**src/rtl/lock_ctrl.sv**
```systemverilog
// Keypad lock controller: buffers four BCD digits, checks them against a stored
// password, and handles unlock, relock, lockout after repeated mismatches and password change.
module lock_ctrl #(
  parameter logic [15:0] INIT_PW      = 16'h1234,
  parameter int          MAX_ERR      = 3,
  parameter int          FAIL_CYCLES  = 8,
  parameter int          ALARM_CYCLES = 16,
  parameter int          OPEN_CYCLES  = 32
) (
  input  logic       clk,
  input  logic       rst,
  input  logic [3:0] digit,
  input  logic       digit_vld,
  input  logic       back,
  input  logic       lock,
  input  logic       chg,
  output logic [2:0] state,
  output logic [2:0] ndig,
  output logic       unlocked,
  output logic       fail,
  output logic       alarm,
  output logic [1:0] err_cnt,
  output logic       pw_upd
);

  typedef enum logic [2:0] {
    S_IDLE  = 3'd0,
    S_ENTRY = 3'd1,
    S_CHECK = 3'd2,
    S_OPEN  = 3'd3,
    S_FAIL  = 3'd4,
    S_ALARM = 3'd5,
    S_SET   = 3'd6,
    S_BAD   = 3'd7
  } state_e;

  localparam logic [23:0] FAIL_LAST  = 24'(FAIL_CYCLES - 1);
  localparam logic [23:0] ALARM_LAST = 24'(ALARM_CYCLES - 1);
  localparam logic [23:0] OPEN_LAST  = 24'(OPEN_CYCLES - 1);

  state_e      state_q, state_d;
  logic [2:0]  ndig_q, ndig_d;
  logic [15:0] buf_q, buf_d;
  logic [15:0] pw_q, pw_d;
  logic [1:0]  err_q, err_d;
  logic [23:0] timer_q, timer_d;
  logic        pw_upd_q, pw_upd_d;

  logic        digit_ok, back_ev, chg_ev, lock_ev, last_digit;
  logic [15:0] buf_ins;
  logic [2:0]  err_inc;

  // Control inputs are single-cycle strobes with no ready/backpressure: an event
  // is consumed on the edge it is sampled high, and lower-priority strobes in that cycle are dropped.
  assign digit_ok   = digit_vld && (digit <= 4'd9);
  assign back_ev    = !digit_ok && back;
  assign chg_ev     = !digit_ok && !back && chg;
  assign lock_ev    = !digit_ok && !back && !chg && lock;
  assign last_digit = (ndig_q == 3'd3);
  assign err_inc    = {1'b0, err_q} + 3'd1;

  always_comb begin
    buf_ins = buf_q;
    case (ndig_q)
      3'd0:    buf_ins[15:12] = digit;
      3'd1:    buf_ins[11:8]  = digit;
      3'd2:    buf_ins[7:4]   = digit;
      3'd3:    buf_ins[3:0]   = digit;
      default: buf_ins = buf_q;
    endcase
  end

  always_comb begin
    state_d  = state_q;
    ndig_d   = ndig_q;
    buf_d    = buf_q;
    pw_d     = pw_q;
    err_d    = err_q;
    pw_upd_d = 1'b0;
    case (state_q)
      S_IDLE: begin
        if (digit_ok) begin
          buf_d   = {digit, 12'hFFF};
          ndig_d  = 3'd1;
          state_d = S_ENTRY;
        end
      end
      S_ENTRY: begin
        if (digit_ok) begin
          buf_d  = buf_ins;
          ndig_d = ndig_q + 3'd1;
          if (last_digit) state_d = S_CHECK;
        end else if (back_ev && ndig_q != 3'd0) begin
          ndig_d = ndig_q - 3'd1;
          if (ndig_q == 3'd1) state_d = S_IDLE;
        end
      end
      S_CHECK: begin
        ndig_d = 3'd0;
        buf_d  = 16'hFFFF;
        if (buf_q == pw_q) begin
          err_d   = 2'd0;
          state_d = S_OPEN;
        end else begin
          err_d   = err_inc[1:0];
          state_d = (err_inc == 3'(MAX_ERR)) ? S_ALARM : S_FAIL;
        end
      end
      S_OPEN: begin
        if (chg_ev) begin
          ndig_d  = 3'd0;
          buf_d   = 16'hFFFF;
          state_d = S_SET;
        end else if (lock_ev || timer_q >= OPEN_LAST) begin
          state_d = S_IDLE;
        end
      end
      S_FAIL: begin
        if (timer_q >= FAIL_LAST) state_d = S_IDLE;
      end
      S_ALARM: begin
        if (timer_q >= ALARM_LAST) begin
          err_d   = 2'd0;
          state_d = S_IDLE;
        end
      end
      S_SET: begin
        if (digit_ok) begin
          if (last_digit) begin
            pw_d     = buf_ins;
            pw_upd_d = 1'b1;
            ndig_d   = 3'd0;
            buf_d    = 16'hFFFF;
            state_d  = S_IDLE;
          end else begin
            buf_d  = buf_ins;
            ndig_d = ndig_q + 3'd1;
          end
        end else if (back_ev) begin
          if (ndig_q != 3'd0) ndig_d = ndig_q - 3'd1;
        end else if (lock_ev) begin
          ndig_d  = 3'd0;
          buf_d   = 16'hFFFF;
          state_d = S_IDLE;
        end
      end
      default: begin
        ndig_d  = 3'd0;
        buf_d   = 16'hFFFF;
        state_d = S_IDLE;
      end
    endcase
  end

  // Dwell timer restarts on every state change so each timed state counts from its entry.
  assign timer_d = (state_d != state_q) ? 24'd0 : timer_q + 24'd1;

  always_ff @(posedge clk or posedge rst) begin
    if (rst) begin
      state_q  <= S_IDLE;
      ndig_q   <= 3'd0;
      buf_q    <= 16'hFFFF;
      pw_q     <= INIT_PW;
      err_q    <= 2'd0;
      timer_q  <= 24'd0;
      pw_upd_q <= 1'b0;
    end else begin
      state_q  <= state_d;
      ndig_q   <= ndig_d;
      buf_q    <= buf_d;
      pw_q     <= pw_d;
      err_q    <= err_d;
      timer_q  <= timer_d;
      pw_upd_q <= pw_upd_d;
    end
  end

  assign state    = state_q;
  assign ndig     = ndig_q;
  assign unlocked = (state_q == S_OPEN);
  assign fail     = (state_q == S_FAIL);
  assign alarm    = (state_q == S_ALARM);
  assign err_cnt  = err_q;
  assign pw_upd   = pw_upd_q;

endmodule

```
**config.mk**
```make
export PLATFORM = ihp-sg13g2
export DESIGN_NAME = lock_ctrl
export DESIGN_NICKNAME = d
export VERILOG_FILES = /design/src/rtl/lock_ctrl.sv
export SDC_FILE = /design/constraint.sdc
export NUM_CORES = 1
export LEC_CHECK = 0
export BUFFER_PORTS_ARGS = -buffer_cell sg13g2_buf_2
export CORE_MARGIN = 18
export CORE_UTILIZATION = 61
export CTS_CLUSTER_DIAMETER = 120
export CTS_CLUSTER_SIZE = 7
export DETAILED_ROUTE_END_ITERATION = 10
export PLACE_DENSITY_LB_ADDON = 0.05
export SYNTH_ARGS = -nofsm -noshare
export SYNTH_HDL_FRONTEND = slang
export SYNTH_SLANG_ARGS = --single-unit
```
**constraint.sdc**
```tcl
create_clock -name clk -period 1.8 [get_ports clk]
set_input_delay 0.09 -clock clk [delete_from_list [all_inputs] [get_ports clk]]
set_output_delay 0.09 -clock clk [all_outputs]
set_load 0.01 [all_outputs]
```
==> reports/metrics.cfg, run 1 <==
[outcome]
run_status=finished, violations left
violations=fanout limit

[global_routing]
grt_pass1_vias=3272
grt_use_total_pct=8.914
grt_overflow=0
grt_pass1_wl_microns=20460
grt_max_degree=17
antenna_found_initial=0

[finish]
antenna_cells=0
syn_to_final_growth_pct=9.875
final_cell_count_no_fill=508
multi_input_area_sq_mm=0.003435
mostFrequentLayoutCells=65 x dfrbpq_1, 42 x nor2_1, 41 x buf_1
drive_gt1_share_pct=11.61
layout_commonest_cell=dfrbpq_1
fillers=569
register_area_sq_mm=0.003184
final_net_count=505

[detailed_routing]
drc=0
drtPass1Iterations=4
route.final.wire_length_microns=12410
ant_nets=0
avgRoutedWirePerCell_microns=24.43
via_per_inst=6.360
dr_total_vias=3231
dr.first_iter.drc_count=230

[power]
p_total_mw=4.996
comb_power_share_pct=27.5
clock_power_share_pct=22.7
sw_frac_of_total_pct=28.79
internal_power_mw=3.557
p_leak_nw=264.1
switching_power_mw=1.439
power_density_mw_per_mm2=641.1
ir_drop_mv=6.593
power_frac_seq_pct=49.8

[setup_path]
cpMostUsedCell=a221oi_1
worst_path_largest_cell_delay_ns=0.26
startpoint_type=flop
crit_path_top_delay_cell=dfrbpq_1
worstPathCellList=nor2b_1 > nand2_1 > nor4_2 > a221oi_1 > a221oi_1 > buf_2 > buf_1 > and3_1
cp_max_fo=8
crit_family=simple AND/OR/NAND/NOR gates
endpoint_kind=flop
cp.required_ns=2.01
crit_arrival_ns=1.88
crit_type=flop to flop
critical_path_buf_inv_count=2

[timing]
whs_ns=0.04292
final.min_clock_period_ns=1.665
drv_slew=0
drv_fanout=1
finClkSkew_ns=0.003609
fmax_mhz=600.7
final_hold_viol_count=0
tightest_slew_ns=0.3723
setup_slack_ns=0.1353
slew_headroom_pct=85.15
finalCritPeriodShare_pct=92.48
finalSetupViolations=0

[floorplanning]
die_h_microns=143.8
rows=28
pin_count=22
die-area_sq_mm=0.02069
taps=0
start_util_pct=62.32
core_area_sq_mm=0.01138
die_x_microns=143.8

[clock_network]
cts_buffer_depth=2
cts_tree=done
ctsHoldBuffers=0
cts_root_buffer=buf_4
clock-sinks=65
clk_pin_slew_ns=0.03
clk_latency_ns=0.33
numCtsBuffers=17
cts_max_level=4

[logic_synthesis]
mappedNetlistNets=449
syn_avg_cell_area_sq_um=16.16
synthTopCellsByArea=dfrbpq_1 45%, xnor2_1 6.1%, and3_1 4.5%, nor2_1 4.3%, a21oi_1 4.0%
post_synth_instance_area_sq_mm=0.007092
yosysTopAreaCell=dfrbpq_1
yosysSeqAreaShare_pct=44.90
synth_warnings=1
ys_seq_elements=65
netlist_instances=439
ys_types=33
synth_top_area_share_pct=44.90

[placed_design]
place_inst=470
gp_congestion=0.4597
numPortBuffers=21
hpwl_microns=9342
place_ws_ns=0.03637

[job]
maxCapViolCount=0

[min_path]
hold_path_class=input port to flop

-- synth_stat cells (all sizes together) --
master	n
xnor2	30
o21ai	28
nor2b	9
a21o	13
nand4	6
or2	1
and4	5
nand2	30
a221oi	7
inv	20
or3	1
mux2	8
and3	25
dfrbpq	65
nor3	7
nor4	20
nor2	43
buf	34
and2	12
a21oi	31
xor2	9
nand3	15
nand3b	1
nand2b	8
a22oi	11
-- worst reg2reg max path, stage delays in order (launching register included) --
cell and delay [ns]:
dfrbpq_1 0.26, nor2b_1 0.16, nand2_1 0.16, nor4_2 0.21
a221oi_1 0.14, a221oi_1 0.18, buf_2 0.14, buf_1 0.15
and3_1 0.14
-- stage by stage --
stage | TNS (ns) | util (%) | area [sq um]
after floorplan | 0 | - | 7092
after global placement | 0 | 63.23 | 7196
after detailed placement | 0 | 63.23 | 7196
after CTS | 0 | 67.39 | 7669
after global routing | -0.003262 | 68.48 | 7793
final | 0 | 68.48 | 7793
-- area by class of cell --
type                       count  share of cell area [%]
timing repair buffer          71                   7.567
inverter                      20                   1.420
multi-input combinational    320                   44.07
clock buffer                  17                   5.029
sequential                    65                   40.86
clock inverter                15                   1.048
-- kinds of logic after synthesis --
family	share of synthesized area [%]
simple gates	24.48
compound gates	12.99
flops	44.90
buf+inv	7.598
xor+xnor	7.982
mux	2.047
-- metal layers --
metal	up-vias	GRT usage (%)	share of wire [%]	routed length, microns
Metal4	0	0.4312	4.8	597
Metal5	-	0	0	0
Metal1	1703	-	-	-
Metal2	1445	23.72	55	6775
Metal3	83	12.84	41	5035
-- flip-flops by register name (all words and copies together), names as in the netlist --
| register | count |
|---|---|
| timer_q | 24 |
| buf_q | 16 |
| pw_q | 16 |
| ndig | 3 |
| state | 3 |
| err_cnt | 2 |
| pw_upd | 1 |
-- path summary, 6_finish.rpt --
kind | startpoint | end | slack [ns] | depth (start not counted)
worst min-delay path | digit[0] | pw_q[0]$_DFFE_PP0P_ | 0.04 | 2
worst min register to register | pw_q[15]$_DFFE_PP0P_ | pw_q[15]$_DFFE_PP0P_ | 0.31 | 2
min in group asynchronous | rst | pw_q[10]$_DFFE_PP0P_ | 0.08 | 2
worst max-delay path | state[0]$_DFF_PP0_ | timer_q[3]$_DFF_PP0_ | 0.14 | 8
max in group asynchronous | rst | timer_q[14]$_DFF_PP0_ | 1.19 | 4
worst max register to register | state[0]$_DFF_PP0_ | timer_q[3]$_DFF_PP0_ | 0.14 | 8
-- power by group through the flow --
stage               registers [mW]  logic, mW  clock network [mW]
finish                        2.49       1.37                1.13
global route                  2.52       1.56                1.22
CTS                           2.49       1.34                1.14
detailed placement            2.51       1.34                   0
global placement              2.50       1.31                   0
floorplan                     2.47       1.15                   0
-- what timing repair did --
item | CTS | global route
setup buffers | 0 | 6
endpoints found under the setup margin | 0 | 21
resized for setup | 0 | 9
(Power assumes the default switching activity.)
==> inputs of run 2 (changes only) <==
- REMOVE_ABC_BUFFERS: default -> 1
==> run 2 against run 1 <==
Against the previous run:
- final cell count up 0.79%
- largest cell class unchanged
- clock skew up 0.0012 ns
- largest power group unchanged
- register-to-register slack about the same
- worst setup slack better by 0.0011 ns
- maximum frequency about the same
- critical path depth down 1
- the flow still finishes with violations (fanout limit)
- routed wire length up 0.19%
- via count up 2.8%
- total power down 0.11%
- sequential share of layout area up 0.19 points
==> reports/metrics.cfg, run 2 (synthesis results as in run 1) <==
[finish]
fillers=569  ; unchanged
regMostFlops=timer_q
design_area_sq_mm=0.007757  ; -0.47%
multi_input_area_sq_mm=0.003402  ; -0.95%
drive_gt1_share_pct=9.570  ; -2.0 points
antenna_cells=0  ; unchanged
top_regs=timer_q (24), buf_q (16), pw_q (16)
syn_to_final_growth_pct=9.363
mostFrequentLayoutCells=65 x dfrbpq_1, 52 x buf_1, 42 x nor2_1
register_area_sq_mm=0.003184  ; unchanged
largest_reg_flops=24  ; unchanged
final_net_count=509  ; +0.79%
layout_commonest_cell=dfrbpq_1

[global_routing]
grt_overflow=0  ; unchanged
grt_max_degree=17  ; unchanged
grt_use_total_pct=8.830  ; -0.084 points
grt_pass1_vias=3237  ; -1.1%
antenna_found_initial=0  ; unchanged
grt_pass1_wl_microns=20330  ; -0.64%

[min_path]
hold_path_depth=3  ; +1
min_from=digit[3]
hold_path_class=input port to flop
min_to=pw_q[15]$_DFFE_PP0P_

[placed_design]
place_area_sq_mm=0.007220  ; +0.33%
hpwl_microns=9445  ; +1.1%
numPortBuffers=21  ; unchanged
gp_congestion=0.4655  ; +1.3%

[detailed_routing]
ant_nets=0  ; unchanged
dr_total_vias=3322  ; +2.8%
via_per_inst=6.488  ; +2.0%
drc=0  ; unchanged
route.final.wire_length_microns=12430  ; +0.19%
avgRoutedWirePerCell_microns=24.28  ; -0.60%
drtPass1Iterations=4  ; unchanged
dr.first_iter.drc_count=206  ; -10%

[timing]
finClkSkew_ns=0.004837  ; +0.001228 ns
tightest_slew_ns=0.4564  ; +0.08414 ns
whs_ns=0.02353  ; -0.01939 ns
finalSetupViolations=0  ; unchanged
fmax_mhz=601.1  ; about the same
final.min_clock_period_ns=1.664  ; -0.001065 ns
slew_headroom_pct=81.80  ; -3.4 points
rsz0062_at_grt=false
final_hold_viol_count=0  ; unchanged
drv_fanout=1  ; unchanged
drv_slew=0  ; unchanged
finalCritPeriodShare_pct=92.42  ; about the same

[setup_path]
crit_arrival_ns=1.88  ; about the same
cp_max_fo=7  ; -1
crit_type=flop to flop
cp.required_ns=2.02  ; about the same
endpoint_kind=flop
reg2regPathDepth=7  ; -1
r2r_end=timer_q[7]$_DFF_PP0_
reg2reg_from=buf_q[7]$_DFFE_PP1P_
startpoint_type=flop
reg2reg_setup_slack_ns=0.14  ; about the same

[clock_network]
cts_tree=done
cts_buffer_depth=2  ; unchanged
clk_latency_ns=0.34  ; about the same
clk_pin_slew_ns=0.03  ; about the same
cts_max_level=4  ; unchanged
cts_root_buffer=buf_4
numCtsBuffers=17  ; unchanged
ctsHoldBuffers=0  ; unchanged
clock-sinks=65  ; unchanged

[floorplanning]
start_util_pct=62.32  ; unchanged
pin_count=22  ; unchanged
die_x_microns=143.8  ; unchanged
rows=28  ; unchanged
die_h_microns=143.8  ; unchanged
core_area_sq_mm=0.01138  ; unchanged
die-area_sq_mm=0.02069  ; unchanged
taps=0  ; unchanged

[outcome]
violations=fanout limit
run_status=finished, violations left

[power]
p_leak_nw=263.7  ; -0.12%
power_density_mw_per_mm2=643.4  ; +0.36%
ir_drop_mv=5.527  ; -16%

[job]
maxCapViolCount=0  ; unchanged

==> run 2: final cells by class <==
class / instances / area share [%]
clock inverters: 15 / 1.053
multi-input cells: 320 / 43.86
repair buffers: 75 / 7.556
inverters: 20 / 1.427
flip-flops and latches: 65 / 41.05
clock buffers: 17 / 5.053
==> run 2: metrics by stage <==
stage,instances,power [mW],setup TNS [ns],worst slack [ns],utilization (%)
finish,512,4.991,0,0.1364,68.16
detailed placement,476,3.862,0,0.1176,63.44
global placement,476,3.833,0,0.1637,63.44
global route,512,5.275,0,0.001127,68.16
floorplan,405,3.360,-2.484,-0.1111,-
CTS,508,5.003,0,0.09922,67.60
==> run 2: timing repair <==
item	4_1_cts	5_1_grt
setup buffers	0	4
gates resized for setup	0	3
setup endpoints to repair	0	17
==> run 2: how the worst max path moves through the flow <==
stage                     startpoint               endpoint  slack [ns]  cells past startpoint
2_1_floorplan     state[0]$_DFF_PP0_   timer_q[0]$_DFF_PP0_       -0.11                      6
3_3_place_gp   timer_q[20]$_DFF_PP0_   timer_q[0]$_DFF_PP0_        0.16                      8
3_5_place_dp   timer_q[20]$_DFF_PP0_   timer_q[4]$_DFF_PP0_        0.12                      8
4_1_cts        timer_q[20]$_DFF_PP0_   timer_q[4]$_DFF_PP0_         0.1                      8
5_1_grt        timer_q[20]$_DFF_PP0_  timer_q[21]$_DFF_PP0_       0.001                      8
6_report        buf_q[7]$_DFFE_PP1P_   timer_q[7]$_DFF_PP0_        0.14                      7
==> run 2: routing by layer <==
layer   global-route usage, %  routed length, microns  up-vias
Metal5                      0                       0        -
Metal4                      0                     579        0
Metal3                  12.46                    4971       88
Metal2                  24.26                    6880     1520
Metal1                      -                       -     1714
==> run 2: critical path, stage by stage (launching register included) <==
cell,delay [ns]
dfrbpq_1,0.20
xnor2_1,0.11
nor4_1,0.29
nand4_1,0.23
a221oi_1,0.19
or3_1,0.19
buf_1,0.18
and3_1,0.15
==> run 2: report_power, final <==
part | internal, mW | switching [mW]
Sequential | 2.32 | 0.157
Combinational | 0.542 | 0.833
Clock | 0.694 | 0.442
Total | 3.56 | 1.43
